<file path="config.mk">
export PLATFORM = ihp-sg13g2
export DESIGN_NAME = mc_main_control
export DESIGN_NICKNAME = d
export VERILOG_FILES = /design/src/rtl/mc_main_control.sv
export SDC_FILE = /design/constraint.sdc
export NUM_CORES = 1
export LEC_CHECK = 0
export ABC_AREA = 1
export BUFFER_PORTS_ARGS = -buffer_cell sg13g2_buf_2
export CAP_MARGIN = 5
export CORE_AREA = 24 24 87 90
export DETAILED_ROUTE_END_ITERATION = 10
export DIE_AREA = 0 0 111 114
export GPL_ROUTABILITY_DRIVEN = 0
export GPL_TIMING_DRIVEN = 0
export PLACE_DENSITY = 0.41
export SLEW_MARGIN = 25
export SYNTH_ARGS = -nofsm -noshare
export SYNTH_HDL_FRONTEND = slang
export SYNTH_SLANG_ARGS = --single-unit
</file>
<file path="constraint.sdc">
create_clock -name clk -period 1.53 [get_ports clk]
set_input_delay 0.0765 -clock clk [delete_from_list [all_inputs] [get_ports clk]]
set_output_delay 0.0765 -clock clk [all_outputs]
set_load 0.03 [all_outputs]
</file>
<file path="src/rtl/mc_main_control.sv">
// Moore control FSM for the multi-cycle MIPS datapath.
// Steps each instruction through fetch/decode/execute/memory/writeback and
// drives every datapath enable and mux select from the current state only.
//
// state   | meaning
// --------+-----------------------------------------------
// IDLE    | post-reset, all outputs low
// FETCH   | read instruction, load IR, PC <= PC + 4
// DECODE  | compute branch target into ALUOut, dispatch on Op
// MEMADR  | effective address = A + sign-extended imm
// MEMRD   | read data memory at ALUOut
// MEMWB   | rt <= MDR
// MEMWR   | write B to data memory at ALUOut
// EXEC    | R-type ALU operation on A, B
// RWB     | rd <= ALUOut
// BRANCH  | compare A, B; PC <= ALUOut if equal
// JUMP    | PC <= jump target
// JR      | PC <= register A
// ADDIEX  | A + sign-extended imm
// ADDIWB  | rt <= ALUOut
module mc_main_control #(
  parameter logic [5:0] OP_RTYPE = 6'b000000,
  parameter logic [5:0] OP_LW    = 6'b100011,
  parameter logic [5:0] OP_SW    = 6'b101011,
  parameter logic [5:0] OP_BEQ   = 6'b000100,
  parameter logic [5:0] OP_J     = 6'b000010,
  parameter logic [5:0] OP_ADDI  = 6'b001000,
  parameter logic [5:0] FN_JR    = 6'b001000
) (
  input  logic       clk,
  input  logic       reset,
  input  logic [5:0] Op,
  input  logic [5:0] Funct,
  output logic       PCWrite,
  output logic       PCWriteCond,
  output logic       jr_control,
  output logic       IorD,
  output logic       MemRead,
  output logic       MemWrite,
  output logic       IRWrite,
  output logic       MemtoReg,
  output logic       RegDst,
  output logic       RegWrite,
  output logic       ALUSrcA,
  output logic [1:0] ALUSrcB,
  output logic [1:0] ALUOp,
  output logic [1:0] PCSource,
  output logic [3:0] State
);

  typedef enum logic [3:0] {
    S_IDLE   = 4'd0,
    S_FETCH  = 4'd1,
    S_DECODE = 4'd2,
    S_MEMADR = 4'd3,
    S_MEMRD  = 4'd4,
    S_MEMWB  = 4'd5,
    S_MEMWR  = 4'd6,
    S_EXEC   = 4'd7,
    S_RWB    = 4'd8,
    S_BRANCH = 4'd9,
    S_JUMP   = 4'd10,
    S_JR     = 4'd11,
    S_ADDIEX = 4'd12,
    S_ADDIWB = 4'd13
  } state_t;

  state_t state, next_state;

  assign State = state;

  // State register; reset clears to IDLE without waiting for a clock edge.
  always_ff @(posedge clk or posedge reset) begin
    if (reset) state <= S_IDLE;
    else       state <= next_state;
  end

  // Next-state logic; Op/Funct only matter in DECODE and MEMADR.
  always_comb begin
    next_state = S_FETCH;
    case (state)
      S_IDLE:   next_state = S_FETCH;
      S_FETCH:  next_state = S_DECODE;
      S_DECODE: begin
        if (Op == OP_LW || Op == OP_SW)   next_state = S_MEMADR;
        else if (Op == OP_RTYPE)          next_state = (Funct == FN_JR) ? S_JR : S_EXEC;
        else if (Op == OP_BEQ)            next_state = S_BRANCH;
        else if (Op == OP_J)              next_state = S_JUMP;
        else if (Op == OP_ADDI)           next_state = S_ADDIEX;
        else                              next_state = S_FETCH;  // undefined opcode: NOP
      end
      S_MEMADR: next_state = (Op == OP_LW) ? S_MEMRD : S_MEMWR;
      S_MEMRD:  next_state = S_MEMWB;
      S_EXEC:   next_state = S_RWB;
      S_ADDIEX: next_state = S_ADDIWB;
      default:  next_state = S_FETCH;  // writeback/PC states and illegal 14/15
    endcase
  end

  // Moore output decode; anything not set in a state stays 0.
  always_comb begin
    PCWrite     = 1'b0;
    PCWriteCond = 1'b0;
    jr_control  = 1'b0;
    IorD        = 1'b0;
    MemRead     = 1'b0;
    MemWrite    = 1'b0;
    IRWrite     = 1'b0;
    MemtoReg    = 1'b0;
    RegDst      = 1'b0;
    RegWrite    = 1'b0;
    ALUSrcA     = 1'b0;
    ALUSrcB     = 2'b00;
    ALUOp       = 2'b00;
    PCSource    = 2'b00;
    case (state)
      S_FETCH: begin
        MemRead = 1'b1;
        IRWrite = 1'b1;
        ALUSrcB = 2'b01;
        PCWrite = 1'b1;
      end
      S_DECODE: ALUSrcB = 2'b11;
      S_MEMADR: begin
        ALUSrcA = 1'b1;
        ALUSrcB = 2'b10;
      end
      S_MEMRD: begin
        MemRead = 1'b1;
        IorD    = 1'b1;
      end
      S_MEMWB: begin
        RegWrite = 1'b1;
        MemtoReg = 1'b1;
      end
      S_MEMWR: begin
        MemWrite = 1'b1;
        IorD     = 1'b1;
      end
      S_EXEC: begin
        ALUSrcA = 1'b1;
        ALUOp   = 2'b10;
      end
      S_RWB: begin
        RegWrite = 1'b1;
        RegDst   = 1'b1;
      end
      S_BRANCH: begin
        ALUSrcA     = 1'b1;
        ALUOp       = 2'b01;
        PCWriteCond = 1'b1;
        PCSource    = 2'b01;
      end
      S_JUMP: begin
        PCWrite  = 1'b1;
        PCSource = 2'b10;
      end
      S_JR: begin
        jr_control = 1'b1;
        PCSource   = 2'b11;
      end
      S_ADDIEX: begin
        ALUSrcA = 1'b1;
        ALUSrcB = 2'b10;
      end
      S_ADDIWB: RegWrite = 1'b1;
      default: ;
    endcase
  end

endmodule

</file>
==> flow_summary.toml, run 1 <==
[drt]
num_vias = 574
wl_per_cell_um = 21.88
dr.pass1.iters = 2
ant_nets = 0
drt_iter0_drc = 12
drc = 0
wirelength_mm = 2.626
viasPerCell = 4.783

[synthesis]
avgSynthCellArea_um2 = 9.859
yosys.cell_types.count = 15
syn_inst = 83
synth_top_area_cell = "dfrbpq_1"
ys_seq_area_share_pct = 23.95
synth.top_cell.area_share_pct = 23.95
syn_nets = 97
synth_area_leaders = "dfrbpq_1 (24%), nor2_1 (20%), nand2_1 (12%)"
yosysWarnings = 1
synth_seq_cells = 4
synth_area_um2 = 818.3

[pwr]
power.total_mw = 0.8234
p_leak_nw = 167.8
p_seq_share_pct = 28.7
power_switching_mw = 0.4156
internal_power_mw = 0.4076
ir_worst_vdd_uv = 3900
power_frac_comb_pct = 63.5
clkPwrFrac_pct = 7.8
swShare_pct = 50.47
powerDensity_nw_per_um2 = 713.5

[final_layout]
antenna_cells = 0
postLayoutCellArea_um2 = 1154
nets = 136
syn2layout_area_growth_pct = 41.02
largest_reg_flops = 4
final_layout_size_suffix_gt1_share_pct = 35.83
fin_cells = 120
final_util_pct = 30.34

[sta]
hold_viol = 0
period_share_pct = 70.31
grt_setup_unrepaired = "no"
slew_violations = 0
fmax_mhz = 929.5
setup_viol = 0
worst_pin_slew_ps = 204.7
relSlewSlack_pct = 91.84
drv_fanout = 0
finalSetupTns_ps = 0
period_minus_slack_ps = 1076
skew_ps = 0.6602
whs_ps = 170.6
setup_slack_ps = 454.2

[floorplan]
dieWidth_um = 111
dieArea_um2 = 12650
die_y_um = 114
start_util_pct = 21.52
core_um2 = 3803
rows = 16
io_pins = 35
n_tap_cell = 0

[critical_path]
worst-setup-path-type = "reg2out"
critical_path.max_fanout = 6
crit_arrival_ps = 1000
crit_path_start_kind = "flop"
endpoint_kind = "primary output"
critPathRequiredTime_ps = 1450
slowest_stage = "dfrbpq_1"
path_cells = "nand2_1 -> nor3_1 -> nor2_1 -> nand2_1 -> buf_2"
critPathMaxStageDelay_ps = 240
path_common_cell = "nand2_1"

[clock_network]
hold_buffers = 0
cts_buffers = 3
clockBufferDepth = 2
cts_resized = 0
clock_sink_count = 4
htreeDepth = 1
clk_pin_slew_ps = 30
clockRootBuffer = "buf_2"
post-cts-setup-buffers = 0
clkLatencyLatePin_ps = 130
cts_tree = "built"

[global_routing]
grt_use_total_pct = 2.876
overflow = 0
grt_pass1_vias = 643
grt_max_degree = 8
grt_first_pass_wirelength_mm = 3.909
antenna_found_initial = 0

[placed_design]
port_buffers = 34
post-place-ws_ps = 570.0
hpwl_mm = 2.296
placed_cell_area_um2 = 1127
placed_cells = 117

[status]
status = "complete, no violations"

[flow_run]
max_cap_violations = 0

[hold_path]
hp-class = "in2reg"
## layout make-up
cell class              count  area (um^2)
fillers                   287         2649
multi-input cells          64        533.4
repair buffers             34        308.4
flip-flops and latches      4        196.0
inverters                  14        81.65
clock buffers               3        27.22
plain buffers               1        7.258
## worst max-delay path, delay by kind of cell, from the launching register on
kind	cells	cell delay (ps)
flops	1	240
simple gates	4	500
buf+inv	1	110
## cells in the mapped netlist
library cell / number
nor2_1: 22
nand2_1: 14
inv_1: 13
nand3_1: 5
nor3_1: 5
dfrbpq_1: 4
nand2b_1: 4
nor2b_1: 4
o21ai_1: 4
nand2_2: 2
nor2_2: 2
a21o_1: 1
buf_1: 1
inv_4: 1
nor3_2: 1
## metal layers
metal	track usage [%]	vias to the layer above	wire [um]
Metal1	-	329	-
Metal2	5.901	245	1240
Metal5	0	-	0
Metal3	5.598	0	1386
Metal4	0	0	0
## cell families (layout without fill, tap and decap cells)
| logic type | Yosys count | in the layout | synth area share [%] |
|---|---|---|---|
| AO/OA/AOI/OAI | 5 | 5 | 5.987 |
| AND/OR/NAND/NOR | 59 | 59 | 59.20 |
| flip-flops | 4 | 4 | 23.95 |
| buffers and inverters | 15 | 52 | 10.86 |
## path summary, 6_finish.rpt
path | startpoint | to | slack (ps) | depth (start not counted)
max in group asynchronous | reset | State[0] | 1300 | 2
min | Op[3] | State[1] | 170 | 3
min reg2reg | State[3] | State[3] | 440 | 3
max reg2reg | State[0] | State[1] | 650 | 6
max | State[1] | ALUSrcB[1] | 450 | 5
min in group asynchronous | reset | State[3] | 210 | 2
## layout by cell type (no fill, tap or decap)
| cell type | instances |
|---|---|
| inv_4 | 1 |
| nor2b_1 | 4 |
| nand3_1 | 5 |
| nor2_1 | 22 |
| nand2b_1 | 4 |
| nand2_2 | 2 |
| nor3_2 | 1 |
| o21ai_1 | 4 |
| buf_1 | 1 |
| dfrbpq_1 | 4 |
| inv_1 | 13 |
| buf_2 | 37 |
| nand2_1 | 14 |
| a21o_1 | 1 |
| nor2_2 | 2 |
| nor3_1 | 5 |
## power groups by stage
| stage | Combinational [mW] | Clock, mW | Sequential (mW) |
|---|---|---|---|
| global placement | 0.539 | 0 | 0.237 |
| CTS | 0.539 | 0.0675 | 0.237 |
| floorplan | 0.311 | 0 | 0.263 |
| detailed placement | 0.538 | 0 | 0.238 |
| finish | 0.523 | 0.0645 | 0.236 |
| global route | 0.576 | 0.0757 | 0.242 |
Note: power is estimated with default switching activity, not from simulation.
==> run 2, diff against run 1 <==
ABC_AREA = 0   (was 1)
clock period = 1 ns   (was 1.53 ns; I/O delays follow)
==> run 2 against run 1 <==
First-iteration DRC count rose to 3.8 times the previous value. Worst hold slack improved by 5.5 ps. Global-route usage rose by 0.53 points. Synthesized cell count fell by 13%. Register-to-register slack got worse by 580 ps. Critical endpoint is now jr_control. Count of clock-buffer cells in the layout did not move. Routed wire length rose by 17%. Core utilization rose by 6.3 points.
==> flow_summary.toml, run 2 <==
[status]
status = "complete, no violations"

[critical_path]
path_cells = "buf_2 -> buf_8 -> nand2_2 -> buf_4 -> nor3_1 -> buf_2"
crit_arrival_ps = 910
critPathMaxStageDelay_ps = 200
critPathRequiredTime_ps = 950
crit_start = "State[3]"
r2r_slack_ps = 70
slowest_stage = "dfrbpq_2"
critical_path.max_fanout = 8
endpoint_kind = "primary output"
r2r-end = "State[3]"
crit_path_start_kind = "flop"
r2r_start = "State[0]"
reg2reg_depth = 6
worst-setup-path-type = "reg2out"
path_common_cell = "buf_2"

[final_layout]
largest_reg_flops = 4
final_util_pct = 36.59
final_layout_size_suffix_gt1_share_pct = 51.64
final_common_cell = "buf_2"
antenna_cells = 0
layout_common_cells = "buf_2 (40), nor2_1 (9), nor3_1 (8), buf_1 (8)"
fill_cells = 282
postLayoutCellArea_um2 = 1392
nets = 138
syn2layout_area_growth_pct = 70.07
fin_cells = 122

[synthesis]
syn_inst = 72
syn_nets = 86
synth_mux_area_share_pct = 0
yosys.cell_types.count = 23
synth_seq_cells = 4
yosys.area_share.simple_pct = 49.67
synth_area_leaders = "dfrbpq_1 (24%), nor3_1 (12%), nor2_1 (9.8%)"
synth_top_area_cell = "dfrbpq_1"
ys_seq_area_share_pct = 23.95
synth_flop_cell = "dfrbpq_1"
avgSynthCellArea_um2 = 11.37
netlist_top_cells_count = "nor2_1 (11), nor3_1 (11), inv_1 (6)"
synth.top_cell.area_share_pct = 23.95
synth_area_um2 = 818.3
synthXorXnorAreaFrac_pct = 5.322
yosysWarnings = 1
synth_compound_area_share_pct = 11.97
synth_comb_area_leader = "simple AND/OR/NAND/NOR gates"

[placed_design]
post-place-ws_ps = -131.9
port_buffers = 34
placed_cells = 111
placed_cell_area_um2 = 1185
hpwl_mm = 2.492

[global_routing]
overflow = 0
antenna_found_initial = 0
grt_use_total_pct = 3.410
grt_max_degree = 9
grt_pass1_vias = 670
grt_first_pass_wirelength_mm = 4.636

[pwr]
p_leak_nw = 154.9
clkPwrFrac_pct = 5.7
ir_worst_vdd_uv = 10630
powerDensity_nw_per_um2 = 1238
power_switching_mw = 0.8234
power_frac_comb_pct = 72.3
p_seq_share_pct = 22.0
internal_power_mw = 0.8997
swShare_pct = 47.78

[sta]
setup_viol = 0
finalSetupTns_ps = 0
relSlewSlack_pct = 92.07
period_share_pct = 95.55
drv_fanout = 0
setup_slack_ps = 44.47
grt_setup_unrepaired = "yes"
worst_pin_slew_ps = 198.8
slew_violations = 0
skew_ps = 1.400
period_minus_slack_ps = 955.5
fmax_mhz = 1047
hold_viol = 0

[drt]
wl_per_cell_um = 25.15
drt_iter0_drc = 46
wirelength_mm = 3.068
ant_nets = 0
viasPerCell = 5.344
dr.pass1.iters = 5
drc = 0
num_vias = 652

[clock_network]
clock_sink_count = 4
cts_buffers = 3
clockBufferDepth = 2
clockRootBuffer = "buf_2"
hold_buffers = 0
cts_tree = "built"
clkLatencyLatePin_ps = 140
clk_pin_slew_ps = 30
htreeDepth = 1

[floorplan]
dieArea_um2 = 12650
dieWidth_um = 111
core_um2 = 3803
n_tap_cell = 0
rows = 16
io_pins = 35
start_util_pct = 21.52
die_y_um = 114

[flow_run]
max_cap_violations = 0

[hold_path]
hp-class = "in2async"
-- run 2: power groups by stage --
stage,logic [mW],registers (mW),clock network [mW]
after floorplan,0.623,0.399,0
after global placement,1.02,0.359,0
after detailed placement,1.06,0.360,0
after CTS,1.14,0.375,0.0996
after global routing,1.37,0.387,0.107
final,1.25,0.379,0.0985
-- run 2: worst max path at each step --
stage	endpoint	slack, ps
3_3_place_gp	ALUOp[0]	-20
6_report	jr_control	40
2_1_floorplan	ALUOp[0]	-110
3_5_place_dp	ALUOp[0]	-130
4_1_cts	ALUOp[0]	-4
5_1_grt	jr_control	-7
-- run 2: stage by stage --
stage	power [mW]	hold WS [ps]
3_3_place_gp	1.383	314.4
6_report	1.723	176.2
5_1_grt	1.860	188.2
2_1_floorplan	1.023	192.8
3_5_place_dp	1.422	317.0
4_1_cts	1.613	172.9
-- run 2: layout make-up --
type | instances | area (um^2) | area share, %
flip-flops and latches | 4 | 203.2 | 14.60
multi-input cells | 57 | 593.3 | 42.63
inverters | 6 | 36.29 | 2.608
plain buffers | 3 | 25.40 | 1.825
repair buffers | 49 | 506.2 | 36.38
clock buffers | 3 | 27.22 | 1.956
-- run 2: kinds of logic after synthesis --
group	count (synthesis)
AO/OA/AOI/OAI	10
XOR/XNOR	3
buffers and inverters	11
flip-flops	4
AND/OR/NAND/NOR	44
-- run 2: metal layers --
metal	track usage, %	vias up	wire [um]
Metal1	-	354	-
Metal2	9.834	291	1886
Metal3	4.547	7	1159
Metal4	0	0	22
Metal5	0	-	0
-- run 2: worst max-delay path: cells and delay by family, from the launching register on --
kind / cells / cell delay [ps]
AND/OR/NAND/NOR: 2 / 150
flip-flops: 1 / 200
buffers and inverters: 4 / 420
-- run 2: timing repair --
item                                    4_1_cts  5_1_grt
gates cloned                                  0        0
resized for setup                            19       10
setup buffers                                 2        8
endpoints found under the setup margin       18       13
pin swaps                                     1        2
==> run 3, diff against run 2 <==
CELL_PAD_IN_SITES_DETAIL_PLACEMENT = 1   (was unset)
CELL_PAD_IN_SITES_GLOBAL_PLACEMENT = 2   (was unset)
PLACE_DENSITY = 0.73   (was 0.41)
clock period = 1.1 ns   (was 1 ns; I/O delays follow)
==> run 3 against run 2 <==
Routed wire length is 0.20% lower. Core utilization down 2.6 points. First-iteration DRC count is 22% lower. Register-to-register slack better by 70 ps. Combinational power fell by 17%. Die area unchanged. Worst hold slack better by 5.8 ps. Critical path type unchanged. Critical endpoint is now ALUOp[0]. Largest cell class unchanged.
==> flow_summary.toml, run 3 (synthesized netlist as in run 2, its figures left out) <==
[drt]
drt_iter0_drc = 36
wl_metal3_mm = 1.188
wl_per_cell_um = 26.40
dr.pass1.iters = 4
drc = 0
viasPerCell = 5.293
top_layer = "Metal4"
num_vias = 614
wirelength_metal2_mm = 1.868
wirelength_mm = 3.062
dr_wl_metal4_um = 6
ant_nets = 0

[global_routing]
grt_pass1_vias = 672
overflow = 0
grt_first_pass_wirelength_mm = 4.557
grt_use_total_pct = 3.353
antenna_found_initial = 0
grt_max_degree = 9

[clock_network]
htreeDepth = 1
clock_sink_count = 4
clockBufferDepth = 2
clockRootBuffer = "buf_2"
hold_buffers = 0
clk_pin_slew_ps = 30
cts_tree = "built"
cts_buffers = 3
clkLatencyLatePin_ps = 140

[critical_path]
r2r_start = "State[2]"
r2r-end = "State[3]"
worst-setup-path-type = "reg2out"
endpoint_kind = "primary output"
slowest_stage = "dfrbpq_2"
crit_path_start_kind = "flop"
crit_family = "buffers and inverters"
path_cells = "buf_1 -> buf_4 -> nand2_2 -> nor3_2 -> buf_1 -> buf_4"
reg2reg_depth = 7
cp.buffers_inverters = 4
critPathMaxStageDelay_ps = 230
crit_arrival_ps = 990
critPathRequiredTime_ps = 1040
r2r_slack_ps = 140
critical_path.max_fanout = 8

[sta]
period_minus_slack_ps = 1040
slew_violations = 0
grt_setup_unrepaired = "yes"
whs_ps = 181.9
setup_slack_ps = 59.94
worst_pin_slew_ps = 193.4
fmax_mhz = 961.5
hold_viol = 0
drv_fanout = 0
relSlewSlack_pct = 92.29
setup_viol = 0
skew_ps = 2.919
period_share_pct = 94.55

[placed_design]
placed_cell_area_um2 = 1185
post-place-ws_ps = -23.08
hpwl_mm = 2.638
port_buffers = 34

[hold_path]
hold_end = "State[2]"
hp-class = "in2reg"
hold_start = "Op[1]"
hold_depth = 4

[final_layout]
largest_reg_flops = 4
antenna_cells = 0
syn2layout_area_growth_pct = 57.87
nets = 132
fill_cells = 307
layout_common_cells = "buf_2 (40), nor2_1 (9), nor3_1 (8)"
final_common_cell = "buf_2"
postLayoutCellArea_um2 = 1292
final_layout_size_suffix_gt1_share_pct = 48.28

[floorplan]
core_um2 = 3803
dieWidth_um = 111
die_y_um = 114
io_pins = 35
n_tap_cell = 0
dieArea_um2 = 12650
start_util_pct = 21.52
rows = 16

[pwr]
p_leak_nw = 152.3
power.total_mw = 1.455
powerDensity_nw_per_um2 = 1126
ir_worst_vdd_uv = 5362

[flow_run]
max_cap_violations = 0

[status]
status = "complete, no violations"
-- run 3: cell count changes in the layout (fill, tap and decap cells not counted), sizes merged --
cell	before	now
buf	55	49
-- run 3: timing repair --
| item | 4_1_cts | 5_1_grt |
|---|---|---|
| endpoints found under the hold margin | 0 | 0 |
| pin swaps | 0 | 1 |
| gates resized for setup | 10 | 8 |
| setup endpoints to repair | 12 | 9 |
| setup buffers | 1 | 1 |
| cloned | 0 | 0 |
-- run 3: per-stage QoR --
step | util, % | setup TNS [ps] | cells
2_1_floorplan | - | -10.92 | 72
3_3_place_gp | 30.20 | 0 | 106
3_5_place_dp | 31.15 | -23.08 | 111
4_1_cts | 32.82 | 0 | 115
5_1_grt | 33.97 | -23.33 | 116
6_report | 33.97 | 0 | 116
-- run 3: per-layer routing --
| metal | track usage (%) | up-vias |
|---|---|---|
| Metal1 | - | 341 |
| Metal2 | 9.179 | 271 |
| Metal3 | 4.831 | 2 |
| Metal4 | 0 | 0 |
| Metal5 | 0 | - |
-- run 3: how the worst max path moves through the flow --
| stage | depth (start not counted) | from | to | slack, ps |
|---|---|---|---|---|
| final | 6 | State[3] | ALUOp[0] | 60 |
| after detailed placement | 7 | State[0] | ALUOp[0] | -20 |
| after global routing | 6 | State[3] | ALUOp[0] | -20 |
| after global placement | 5 | State[3] | ALUOp[0] | 60 |
| after CTS | 7 | State[2] | ALUOp[0] | 6 |
| after floorplan | 4 | State[3] | ALUOp[0] | -10 |
-- run 3: cell type report --
cell class | count | area, um^2 | area share [%]
inverters | 6 | 34.47 | 2.669
repair buffers | 41 | 404.6 | 31.32
flip-flops and latches | 4 | 199.6 | 15.45
multi-input cells | 57 | 584.2 | 45.22
clock buffers | 3 | 27.22 | 2.107
plain buffers | 5 | 41.73 | 3.230
-- run 3: worst reg2reg max path, delay by kind of cell, from the launching register on --
family        cells  stage delay [ps]
flops             1              180
buf+inv           3              310
simple gates      4              350
-- run 3: power by group --
group	internal (mW)	switching, mW
combinational	0.394	0.644
sequential	0.284	0.0443
clock	0.0531	0.0355
total	0.731	0.724
